[src/rtl/axi_sched_pkg.sv]
// rtl/axi_sched_pkg.sv - shared state type and round-robin pick helper for the write scheduler
package axi_sched_pkg;

  // Upper bound on arbitrated ports; the pick helper works on a fixed-width request vector.
  localparam int RR_MAX_PORTS = 32;
  localparam int RR_IDX_W     = 5;

  typedef enum logic {
    IDLE  = 1'b0,
    GRANT = 1'b1
  } sched_state_t;

  // First requester at or after ptr, wrapping over n ports; returns ptr when nobody requests.
  function automatic logic [RR_IDX_W-1:0] rr_pick(
    input logic [RR_MAX_PORTS-1:0] req,
    input logic [RR_IDX_W-1:0]     ptr,
    input int                      n
  );
    logic found;
    int   j;
    rr_pick = ptr;
    found   = 1'b0;
    for (int i = 0; i < RR_MAX_PORTS; i++) begin
      if (i < n) begin
        j = int'(ptr) + i;
        if (j >= n) j = j - n;
        if (!found && req[j[RR_IDX_W-1:0]]) begin
          rr_pick = j[RR_IDX_W-1:0];
          found   = 1'b1;
        end
      end
    end
  endfunction

endpackage

[src/rtl/axi_sched_rr_arb.sv]
// rtl/axi_sched_rr_arb.sv - registered round-robin AW arbiter holding its grant until acknowledged
module axi_sched_rr_arb
  import axi_sched_pkg::*;
#(
  parameter int  N  = 2,
  localparam int CL = $clog2(N)
) (
  input  logic          clk,
  input  logic          rst,
  input  logic [N-1:0]  i_req,
  input  logic          i_en,
  input  logic          i_ack,
  output logic          o_valid,
  output logic [CL-1:0] o_grant_idx
);

  sched_state_t  r_state;
  logic [CL-1:0] r_ptr;
  logic [CL-1:0] r_idx;
  logic          r_valid;
  logic [CL-1:0] w_pick;
  logic [CL-1:0] w_next_ptr;

  assign w_pick      = CL'(rr_pick(RR_MAX_PORTS'(i_req), RR_IDX_W'(r_ptr), N));
  assign w_next_ptr  = (r_idx == CL'(N - 1)) ? '0 : r_idx + CL'(1);
  assign o_valid     = r_valid;
  assign o_grant_idx = r_idx;

  // Grant FSM: latch a winner in IDLE, hold it until the master accepts, then rotate priority.
  always_ff @(posedge clk) begin
    if (!rst) begin
      r_state <= IDLE;
      r_ptr   <= '0;
      r_idx   <= '0;
      r_valid <= 1'b0;
    end else begin
      case (r_state)
        IDLE: begin
          if (i_en && |i_req) begin
            r_idx   <= w_pick;
            r_valid <= 1'b1;
            r_state <= GRANT;
          end
        end
        GRANT: begin
          if (i_ack) begin
            r_ptr   <= w_next_ptr;
            r_valid <= 1'b0;
            r_state <= IDLE;
          end
        end
        default: r_state <= IDLE;
      endcase
    end
  end

endmodule

[src/rtl/axi_wr_sched.sv]
// rtl/axi_wr_sched.sv - AW arbitration, AW-ordered W routing and outstanding-burst cap for one master port
module axi_wr_sched
  import axi_sched_pkg::*;
#(
  parameter int  S_COUNT    = 2,
  parameter int  FIFO_DEPTH = 4,
  parameter int  MAX_OUTST  = 8,
  localparam int CL_S       = $clog2(S_COUNT)
) (
  input  logic               clk,
  input  logic               rst,
  input  logic [S_COUNT-1:0] s_awvalid,
  output logic [S_COUNT-1:0] s_awready,
  output logic               m_awvalid,
  input  logic               m_awready,
  output logic [CL_S-1:0]    aw_sel,
  input  logic [S_COUNT-1:0] s_wvalid,
  input  logic [S_COUNT-1:0] s_wlast,
  output logic [S_COUNT-1:0] s_wready,
  output logic               m_wvalid,
  input  logic               m_wready,
  output logic [CL_S-1:0]    w_sel,
  input  logic               m_bhs,
  output logic [7:0]         outst_cnt,
  output logic               err_b_unf
);

  localparam int AW = $clog2(FIFO_DEPTH);

  logic [CL_S-1:0] r_fifo [FIFO_DEPTH];
  logic [AW-1:0]   r_wr_ptr;
  logic [AW-1:0]   r_rd_ptr;
  logic [AW:0]     r_cnt;
  logic [7:0]      r_outst;
  logic            r_err;

  logic            w_grant_en;
  logic            w_aw_hs;
  logic            w_empty;
  logic            w_pop;

  // New grants only when the order FIFO has room and the B budget is not exhausted.
  assign w_empty    = (r_cnt == '0);
  assign w_grant_en = (r_cnt < (AW+1)'(FIFO_DEPTH)) && (r_outst < 8'(MAX_OUTST));
  assign w_aw_hs    = m_awvalid && m_awready;

  axi_sched_rr_arb #(
    .N (S_COUNT)
  ) u_arb (
    .clk         (clk),
    .rst         (rst),
    .i_req       (s_awvalid),
    .i_en        (w_grant_en),
    .i_ack       (m_awready),
    .o_valid     (m_awvalid),
    .o_grant_idx (aw_sel)
  );

  // W mux follows the oldest accepted AW; an empty FIFO parks the select at port 0.
  assign w_sel     = w_empty ? '0 : r_fifo[r_rd_ptr];
  assign m_wvalid  = !w_empty && s_wvalid[w_sel];
  assign w_pop     = m_wvalid && m_wready && s_wlast[w_sel];
  assign outst_cnt = r_outst;
  assign err_b_unf = r_err;

  // Steer ready only to the granted AW port and the port owning the FIFO head.
  always_comb begin
    s_awready = '0;
    s_wready  = '0;
    if (m_awvalid) s_awready[aw_sel] = m_awready;
    if (!w_empty)  s_wready[w_sel]   = m_wready;
  end

  // Order FIFO: push the granted port on AW handshake, pop on the head port's last W beat.
  always_ff @(posedge clk) begin
    if (!rst) begin
      r_wr_ptr <= '0;
      r_rd_ptr <= '0;
      r_cnt    <= '0;
    end else begin
      if (w_aw_hs) begin
        r_fifo[r_wr_ptr] <= aw_sel;
        r_wr_ptr         <= r_wr_ptr + AW'(1);
      end
      if (w_pop) r_rd_ptr <= r_rd_ptr + AW'(1);
      case ({w_aw_hs, w_pop})
        2'b10:   r_cnt <= r_cnt + (AW+1)'(1);
        2'b01:   r_cnt <= r_cnt - (AW+1)'(1);
        default: r_cnt <= r_cnt;
      endcase
    end
  end

  // Outstanding bursts: count AW handshakes against B handshakes; flag a B with nothing pending.
  always_ff @(posedge clk) begin
    if (!rst) begin
      r_outst <= 8'd0;
      r_err   <= 1'b0;
    end else if (w_aw_hs && !m_bhs) begin
      r_outst <= r_outst + 8'd1;
    end else if (m_bhs && !w_aw_hs) begin
      if (r_outst == 8'd0) r_err <= 1'b1;
      else                 r_outst <= r_outst - 8'd1;
    end
  end

endmodule

[config.mk]
export PLATFORM = ihp-sg13g2
export DESIGN_NAME = axi_wr_sched
export DESIGN_NICKNAME = d
export VERILOG_FILES = /design/src/rtl/axi_sched_pkg.sv /design/src/rtl/axi_sched_rr_arb.sv /design/src/rtl/axi_wr_sched.sv
export SDC_FILE = /design/constraint.sdc
export NUM_CORES = 1
export LEC_CHECK = 0
export BUFFER_PORTS_ARGS = -buffer_cell sg13g2_buf_2
export CAP_MARGIN = 15
export CORE_MARGIN = 20
export CORE_UTILIZATION = 43
export CTS_CLUSTER_DIAMETER = 30
export DETAILED_ROUTE_END_ITERATION = 7
export GPL_TIMING_DRIVEN = 0
export SLEW_MARGIN = 20
export SYNTH_ARGS = -nofsm -noshare
export SYNTH_HDL_FRONTEND = slang
export SYNTH_SLANG_ARGS = --single-unit
[constraint.sdc]
create_clock -name clk -period 2.1 [get_ports clk]
set_input_delay 0.525 -clock clk [delete_from_list [all_inputs] [get_ports clk]]
set_output_delay 0.525 -clock clk [all_outputs]
set_load 0.02 [all_outputs]
# Word-level counts from Yosys, hierarchy flattened
# Memory sizes are Yosys's and may differ from the RTL's. A register that Yosys moved wholly into a read port is not among the register bits.
# Index checks and enable logic that the tools add are counted.
[totals]
regBits = 20
mem_bits_rw = 4
in_bits = 11
out_inout_bits = 17
mem_count = 1
[classes]
add_sub_neg = 10
order_cmp = 10
eq_ne = 5
muxes = 36
bitwise = 4
n_reduce_logical = 25
[memory_table]
columns = ["memory", "words", "word_bits", "read_ports", "rd_clocked_by_memory_dff", "wr", "line", "source"]
rows = [
  ["r_fifo", 4, 1, 1, 1, 1, "axi_wr_sched.sv:30", "logic [CL_S-1:0] r_fifo [FIFO_DEPTH];"],
]
[op_table]
columns = ["op", "n"]
rows = [
  ["32-bit by 3-bit greater-or-equal comparator with 1-bit output, second input constant", 1],
  ["8-bit 2-to-1 mux", 3],
  ["1-bit 2-to-1 mux", 20],
  ["5-bit by 6-bit < comparator with 1-bit output, second input constant", 2],
  ["1-bit logical AND", 11],
  ["1-bit binary-select mux with 5-bit select", 2],
  ["5-bit 2-to-1 mux", 2],
  ["8-bit by 1-bit adder with 8-bit output, second input constant", 1],
  ["8-bit logical NOT", 1],
  ["8-bit by 4-bit < comparator with 1-bit output, second input constant", 1],
  ["2-bit 2-to-1 mux", 4],
  ["2-bit AND reduction", 4],
  ["8-bit by 1-bit subtractor with 8-bit output, second input constant", 1],
  ["3-bit case mux with 2 select lines", 1],
  ["5-bit by 3-bit subtractor with 5-bit output, second input constant", 1],
  ["2-bit by 1-bit adder with 2-bit output, second input constant", 2],
  ["2-bit bitwise AND", 2],
  ["1-bit logical NOT", 4],
  ["1-bit by 2-bit < comparator with 1-bit output, second input constant", 2],
  ["2-bit != test, second input constant", 2],
  ["1-bit case mux with 2 select lines", 2],
  ["2-bit nonzero test", 2],
  ["3-bit by 1-bit adder with 3-bit output, second input constant", 1],
  ["3-bit logical NOT", 1],
  ["14 further kinds", 17],
]

# Depth between registers and ports, before layout
# Gate-level depths: netlist of the first run.
[depth]
ltp_word = 9
ltp_mapped = 7

# Modules after synthesis
# Synthesis of the first run repeated with hierarchy kept, for this count alone.
[unflattened]
cells_unflattened = 165
area_unflattened_um2 = 2737.9
[by_module_without_submodules]
columns = ["module", "instances", "cells_each", "area_each_um2", "seq_area_each_um2"]
rows = [
  ["axi_wr_sched", 1, 144, 2391.3, 1077.8],
  ["axi_sched_rr_arb", 1, 21, 346.6, 196.0],
]

# Least setup slack after synthesis of the first run
# Ideal clock, no wire load.
[synth_timing]
kind = "in2out"
from = "input port m_awready"
to = "output port s_awready[0]"
arrival_time_ps = 834
slack_ps = 741
path_stages = 3
n_path_buf = 1
path_cell_list = "nand2_1 -> buf_4 -> nor2_1"
[synth_between]
elab_chain_cells = 2
[synth_lines]
columns = ["element", "line", "source"]
rows = [
  ["start, declared", "axi_wr_sched.sv:15", "input logic m_awready,"],
  ["2-bit bitwise AND (no line)", "n/a", ""],
  ["2-bit 2-to-1 mux", "axi_wr_sched.sv:70", "if (m_awvalid) s_awready[aw_sel] = m_awready;"],
  ["end, declared", "axi_wr_sched.sv:13", "output logic [S_COUNT-1:0] s_awready,"],
]
# Every way passes these cells.

# Worst setup path in the final report of the first run
# Ends and elaborated chain as after synthesis.

==> metrics.md, run 1 <==
| Metric | Value |
|---|---|
| Remaining global-route overflow | 0 |
| CTS tree | built |
| Critical-path cell list | buf_2, nand2_1, buf_4, buf_1, nor2_1, buf_2 |
| Rel. slew slack | 91.6% |
| Row count | 19 |
| Post-synth top cells | nor2_1, dfrbpq_1, nand2_1, a21oi_1, xor2_1 |
| Minimum clock period | between 1.5 and 2 ns |
| Seq/Total Area, Yosys | between 40% and 50% |
| Yosys warnings | 1 |
| Simple-gate area share of the yosys netlist | 26.2% |
| Main combinational cell family by area after synthesis | simple AND/OR/NAND/NOR gates |
| Post-Syn Area | between 0.002 and 0.003 mm2 |
| Critical path type | input pin to output port |
| GP Congestion | 0.521 |
| Gr usage total | 4.97% |
| Clock sinks | 26 |
| Max_cap viols | 0 |
| Slew Viols, Final | 0 |
| CP max-delay cell | buf_1 |
| Die ar. | 0.0138 mm2 |
| Worst skew pair latency | 0.20 ns |
| Routed len/inst | 21.4 um |
| Vias per std cell | between 5 and 6 |
| Worst setup EP type | output port |
| Diodes inserted | 0 |
| Total Power Consumption | around 0.0018 W |
| Initial drt markers | just over 70 |
| Worst-path maximum fanout | 8 |
| Syn Area/Cell | 16.9 um2 |
| RSZ-0062 raised after global routing | no |
| CTS Hold Bufs | 0 |
| Final ANT Viol Nets | 0 |
| Clock buffer count from CTS | 5 |
| Nets | 228 |
| Compound-Gate Fraction of Synth Area | 5.14% |
| Layout cell share with drive strength beyond 1 | 18.4% |
| CP Data Required Time | 1.57 ns |
| Core area | 0.00552 mm2 |
| Leak pwr | 162 nW |
| Setup TNS | 0 ns |
| Via count | 1174 |
| Gate Count Post-Synth | between 150 and 200 |
| Critical path buffers and inverters | 4 |
| Worst Max-Slew Pin Slew | around 0.21 ns |
| Cell mode on critical path | buf_2 |
| Hold Fails Final Rpt | 0 |
| WP data arrival | ~1.1 ns |
| Max-fanout violation count | 0 |
| Number of synthesized register bits | 26 |
| Clock slew at reported path FFs | 0.05 ns |
| Post-CTS setup buffers | 0 |
| Final setup viols | 0 |
| Vias in the first global route | 1243 |
| CTS root buf | buf_4 |
| Hold Path Class | flip-flop to flip-flop |
| Initial antenna violation count | 0 |
| Area delta synth->final | 21.2% |
| Status | finished, final reports clean |
| Initial Utilization | 46.7% |
| P per Cell Area | 582 mW/mm2 |
| Max clock buf depth | 2 |
| Residual DRC | 0 |
| CTS resizes | 0 |
| XOR/XNOR Fraction of Synth Area | 9.01% |
| Largest cells by area after synthesis | dfrbpq_1, nor2_1, xor2_1, mux2_1, xnor2_1 |
| DIE WIDTH | about 120 um |
| Cell taking the most area after synthesis | dfrbpq_1 |
| Tapcell Cnt | 0 |
| Util after Layout | 56.6% |
| # IOs | 28 |
| Tcrit/Tclk final | 78.2% |
| Fill cells | 311 |
| Peak supply drop | approximately 5.0 mV |
| Port bufs | 27 |
| Fmax | around 0.6 GHz |
| Distinct cells, synth | 27 |
| CTS H-tree depth | 2 |
| Initial DRT Pass Iterations | 4 |
| Clock Skew | 0.00464 ns |
| Critical path's largest stage delay | 0.15 ns |
| Top cell family by delay on the critical path | buffers and inverters |
| Vert. Die Dim | 117 um |
| HPWL after DPL | 3670 um |
| Top_reg_cell synth | dfrbpq_1 |
| Synth top area share | 49.4% |
| Setup crit start kind | input pin |
| First-pass GRT wire length | around 7600 um |
| Drt total wl | 4630 um |
| Largest net degree at the start of global routing | 9 |
| Mux share of post-synthesis cell area | 6.40% |
| Top-count cell post-synth | nor2_1 |
-- cell type report --
| class | count | area, um2 | share of cell area, % |
|---|---|---|---|
| plain buffers | 5 | 58.1 | 1.86 |
| clock buffers | 5 | 72.6 | 2.32 |
| clock inverters | 2 | 10.9 | 0.348 |
| inverters | 6 | 34.5 | 1.10 |
| multi-input cells | 115 | 1200 | 38.6 |
| flip-flops and latches | 26 | 1270 | 40.8 |
| tie cells | 26 | 189 | 6.04 |
| repair buffers | 32 | 281 | 9.00 |
-- layout by cell type (no fill, tap or decap), types with 5 or more instances in the layout --
cell	n
inv_1	7
nand3_1	5
mux2_1	7
xnor2_1	7
xor2_1	9
a21oi_1	10
buf_1	7
nor2_1	31
dfrbpq_1	26
buf_2	27
buf_4	8
nor3_1	6
tiehi	26
nand2_1	12
-- logic make-up after synthesis --
kind of cell,count (synthesis)
AO/OA/AOI/OAI,14
XOR/XNOR,16
buffers and inverters,11
flip-flops,26
multiplexers,8
other,1
AND/OR/NAND/NOR,77
-- where the power goes --
group	total [W]	switching, W	internal (W)
clock network	0.000199	0.000108	0.0000910
logic	0.000677	0.000381	0.000296
registers	0.000943	0.0000854	0.000858
total	0.00182	0.000574	0.00125
-- stage by stage --
| stage | hold slack (ns) | area [um2] | cells | setup slack [ns] |
|---|---|---|---|---|
| after detailed placement | 0.287 | 3040 | 210 | 0.464 |
| after floorplan | 0.284 | 2760 | 178 | 0.741 |
| after global placement | 0.274 | 3000 | 205 | 0.593 |
| after CTS | 0.301 | 3120 | 217 | 0.461 |
| after global routing | 0.324 | 3120 | 217 | 0.387 |
| final | 0.294 | 3120 | 217 | 0.457 |
-- state kept, by name, summed over array words and instances, names as in the netlist, named ones only --
| signal | count |
|---|---|
| u_arb.o_grant_idx | 1 |
| err_b_unf | 1 |
| r_cnt | 3 |
| outst_cnt | 8 |
| u_arb.o_valid | 1 |
| u_arb.r_state | 1 |
| r_fifo | 4 |
| r_wr_ptr | 2 |
| r_rd_ptr | 2 |
| u_arb.r_ptr | 1 |
-- final timing paths --
path | cells after the start | start | slack (ns) | to
setup / recovery | 6 | m_awready | 0.46 | s_awready[0]
setup reg to reg | 6 | flip-flop | 0.81 | r_cnt[2]$_SDFFE_PN0P_
hold reg to reg | 2 | err_b_unf$_SDFFE_PN0P_ | 0.29 | err_b_unf$_SDFFE_PN0P_
hold / removal | 2 | err_b_unf$_SDFFE_PN0P_ | 0.29 | err_b_unf$_SDFFE_PN0P_
-- worst register-to-register path: stages (launching register included) --
cell	delay, ns
dfrbpq_1	0.20
mux4_1	0.28
nand3b_1	0.14
a21oi_2	0.18
mux2_1	0.21
xor2_1	0.10
nor2_1	0.06
-- metal layers --
layer | vias up | GRT usage [%] | wire (um) | share of wire, %
Metal1 | 635 | - | - | -
Metal2 | 525 | 12.4 | 2500 | 54
Metal3 | 14 | 8.04 | 2060 | 44
Metal4 | 0 | 0 | 71 | 1.5
Metal5 | - | 0 | 0 | 0
No activity file was read; power rests on OpenSTA's default activity.
==> run 2, diff against run 1 <==
PLACE_DENSITY = 0.67   (was not set)
clock period = 1.4 ns   (was 2.1 ns; I/O delays follow)
==> metrics.md, run 2 (synthesis results as in run 1) <==
| Metric | Value |
|---|---|
| Initial DRT Pass Iterations | 4 (unchanged) |
| WHS Path Cells | 2 (unchanged) |
| GP Congestion | 0.522 (was 0.521) |
| # IOs | 28 (unchanged) |
| Hold Fails Final Rpt | 0 (unchanged) |
| Commonest non-fill, non-tap cells in the layout | nor2_1, buf_2, tiehi (was nor2_1, buf_2, dfrbpq_1, tiehi, nand2_1) |
| Util after Layout | 56.9% (was 56.6%) |
| Drt total wl | 4630 um (about the same) |
| Commonest non-fill, non-tap cell in the layout | nor2_1 (unchanged) |
| Internal | 0.00188 W (was 0.00125 W) |
| Row count | 19 (unchanged) |
| Diodes inserted | 0 (unchanged) |
| Flop pwr share | 51.7% (was 51.9%) |
| Tapcell Cnt | 0 (unchanged) |
| Leak pwr | 154 nW (was 162 nW) |
| R2R Setup Slk | 0.15 ns (was 0.81 ns) |
| WP data arrival | 0.98 ns (was 1.12 ns) |
| Area delta synth->final | 21.7% (was 21.2%) |
| Global route hottest layer | Metal2 (unchanged) |
| Min-delay src | err_b_unf$_SDFFE_PN0P_ (unchanged) |
| Nets | 229 (was 228) |
| DIE WIDTH | 117 um (unchanged) |
| Switching power | 0.000849 W (was 0.000574 W) |
| Clock buffer count from CTS | 5 (unchanged) |
| Hold Path Class | flip-flop to flip-flop (unchanged) |
| Max-fanout violation count | 0 (unchanged) |
| Core area | 0.00552 mm2 (unchanged) |
| Final setup viols | 0 (unchanged) |
| Layout cell share with drive strength beyond 1 | 20.2% (was 18.4%) |
| Worst Max-Slew Pin Slew | 0.214 ns (was 0.211 ns) |
| CTS H-tree depth | 2 (unchanged) |
| Initial antenna violation count | 0 (unchanged) |
| Switch share | 31.1% (was 31.5%) |
| Worst Slack Setup Final | 0.0740 ns (was 0.457 ns) |
| First-pass GRT wire length | 7400 um (was 7570 um) |
| Max_cap viols | 0 (unchanged) |
| Metal3 Usage GRT | 7.63% (was 8.04%) |
| Rel. slew slack | 91.5% (was 91.6%) |
| Max reg flops | 8 (unchanged) |
| Fmax | between 0.7 and 0.8 GHz |
| Worst setup EP type | output port (unchanged) |
| Clock sinks | 26 (unchanged) |
| Initial drt markers | 42 (was 72) |
| Global-route Metal2 utilization | 11.9% (was 12.4%) |
| Clock slew at reported path FFs | 0.05 ns (about the same) |
| Worst-path maximum fanout | 4 (was 8) |
| P per Cell Area | 869 mW/mm2 (was 582 mW/mm2) |
| Remaining global-route overflow | 0 (unchanged) |
| HPWL after DPL | 3660 um (was 3670 um) |
| Peak supply drop | 6.53 mV (was 5.01 mV) |
| Metal4 usage | 0.137% (was 0%) |
| CP Data Required Time | 1.05 ns (was 1.57 ns) |
| Vias in the first global route | 1260 (was 1243) |
| Vias per std cell | 5.30 (was 5.41) |
| Reg2Reg Capture Point | r_cnt[1]$_SDFFE_PN0P_ (was r_cnt[2]$_SDFFE_PN0P_) |
| Clk network pwr share | 10.8% (was 10.9%) |
| CTS Hold Bufs | 0 (unchanged) |
| Combinational fraction of design power | 37.4% (was 37.2%) |
| Largest net degree at the start of global routing | 9 (unchanged) |
| Slew Viols, Final | 0 (unchanged) |
| CTS root buf | buf_4 (unchanged) |
| Gr usage total | 4.78% (was 4.97%) |
| Worst Hold End | err_b_unf$_SDFFE_PN0P_ (unchanged) |
| Die ar. | 0.0138 mm2 (unchanged) |
| Tcrit/Tclk final | about 95% |
| Port bufs | 27 (unchanged) |
| Setup crit start kind | flip-flop (was input pin) |
| Place WS | -0.0554 ns (was 0.464 ns) |
| Vert. Die Dim | 117 um (unchanged) |
| Critical path type | flip-flop to output port (was input pin to output port) |
| RSZ-0062 raised after global routing | no (unchanged) |
| CTS tree | built (unchanged) |
| Worst skew pair latency | 0.20 ns (about the same) |
| Via count | 1155 (was 1174) |
| Initial Utilization | 46.7% (unchanged) |
| Routed len/inst | 21.2 um (was 21.4 um) |
| Worst R2R Path Depth | 6 (unchanged) |
| Clock Skew | 0.00389 ns (was 0.00464 ns) |
| Max clock buf depth | 2 (unchanged) |
| Status | finished, final reports clean (unchanged) |
| Minimum clock period | 1.33 ns |
| Final ANT Viol Nets | 0 (unchanged) |
| Residual DRC | 0 (unchanged) |
## run 2: cell count changes in the layout (fill, tap and decap cells not counted)
| cell | before | now |
|---|---|---|
| buf_1 | 7 | 6 |
| dfrbpq_2 | 0 | 1 |
| dfrbpq_1 | 26 | 25 |
| inv_2 | 1 | 2 |
| inv_1 | 7 | 6 |
| buf_2 | 27 | 29 |
## run 2: worst max-delay path, stage by stage (launching register included)
cell	delay [ns]
dfrbpq_2	0.20
mux4_1	0.24
buf_2	0.10
nand2_1	0.05
a21oi_1	0.07
buf_2	0.12
## run 2: worst max-delay path by stage
stage                     startpoint                        end  cells past startpoint
after floorplan            flip-flop      r_cnt[2]$_SDFFE_PN0P_                      6
after global placement     m_awready  outst_cnt[5]$_SDFFE_PN0P_                      8
after detailed placement   m_awready  outst_cnt[5]$_SDFFE_PN0P_                      9
after CTS                  flip-flop                   m_wvalid                      5
after global routing       flip-flop                   m_wvalid                      5
final                      flip-flop                   m_wvalid                      5
## run 2: layout make-up
| cell class | count | area, um2 |
|---|---|---|
| repair buffers | 33 | 292 |
| inverters | 6 | 36.3 |
| clock buffers | 5 | 72.6 |
| clock inverters | 2 | 10.9 |
| tie cells | 26 | 189 |
| fillers | 344 | 2380 |
| flip-flops and latches | 26 | 1280 |
| multi-input cells | 115 | 1200 |
| plain buffers | 5 | 58.1 |
## run 2: per-stage QoR
step / hold slack [ns] / power (W) / cells / setup TNS [ns] / area (um2)
after floorplan: 0.284 / 0.00213 / 178 / 0 / 2760
after CTS: 0.318 / 0.00274 / 218 / 0 / 3130
after global routing: 0.327 / 0.00289 / 218 / 0 / 3140
after global placement: 0.275 / 0.00239 / 205 / 0 / 3000
after detailed placement: 0.302 / 0.00244 / 210 / -0.112 / 3040
final: 0.314 / 0.00273 / 218 / 0 / 3140
## run 2: power groups by stage
stage / registers, W / clock network, W / logic (W)
detailed placement: 0.00143 / 0 / 0.00101
global placement: 0.00143 / 0 / 0.000957
CTS: 0.00141 / 0.000307 / 0.00102
floorplan: 0.00148 / 0 / 0.000658
finish: 0.00141 / 0.000295 / 0.00102
global route: 0.00143 / 0.000332 / 0.00113
## run 2: routing by layer
layer	wire length, um	share of wire (%)
Metal3	2110	46
Metal2	2430	53
Metal5	0	0
Metal4	91	2.0
## run 2: what timing repair did
action	CTS	global route
setup buffers	1	0
gates resized for setup	0	4
endpoints found under the setup margin	1	3
gates cloned	0	0
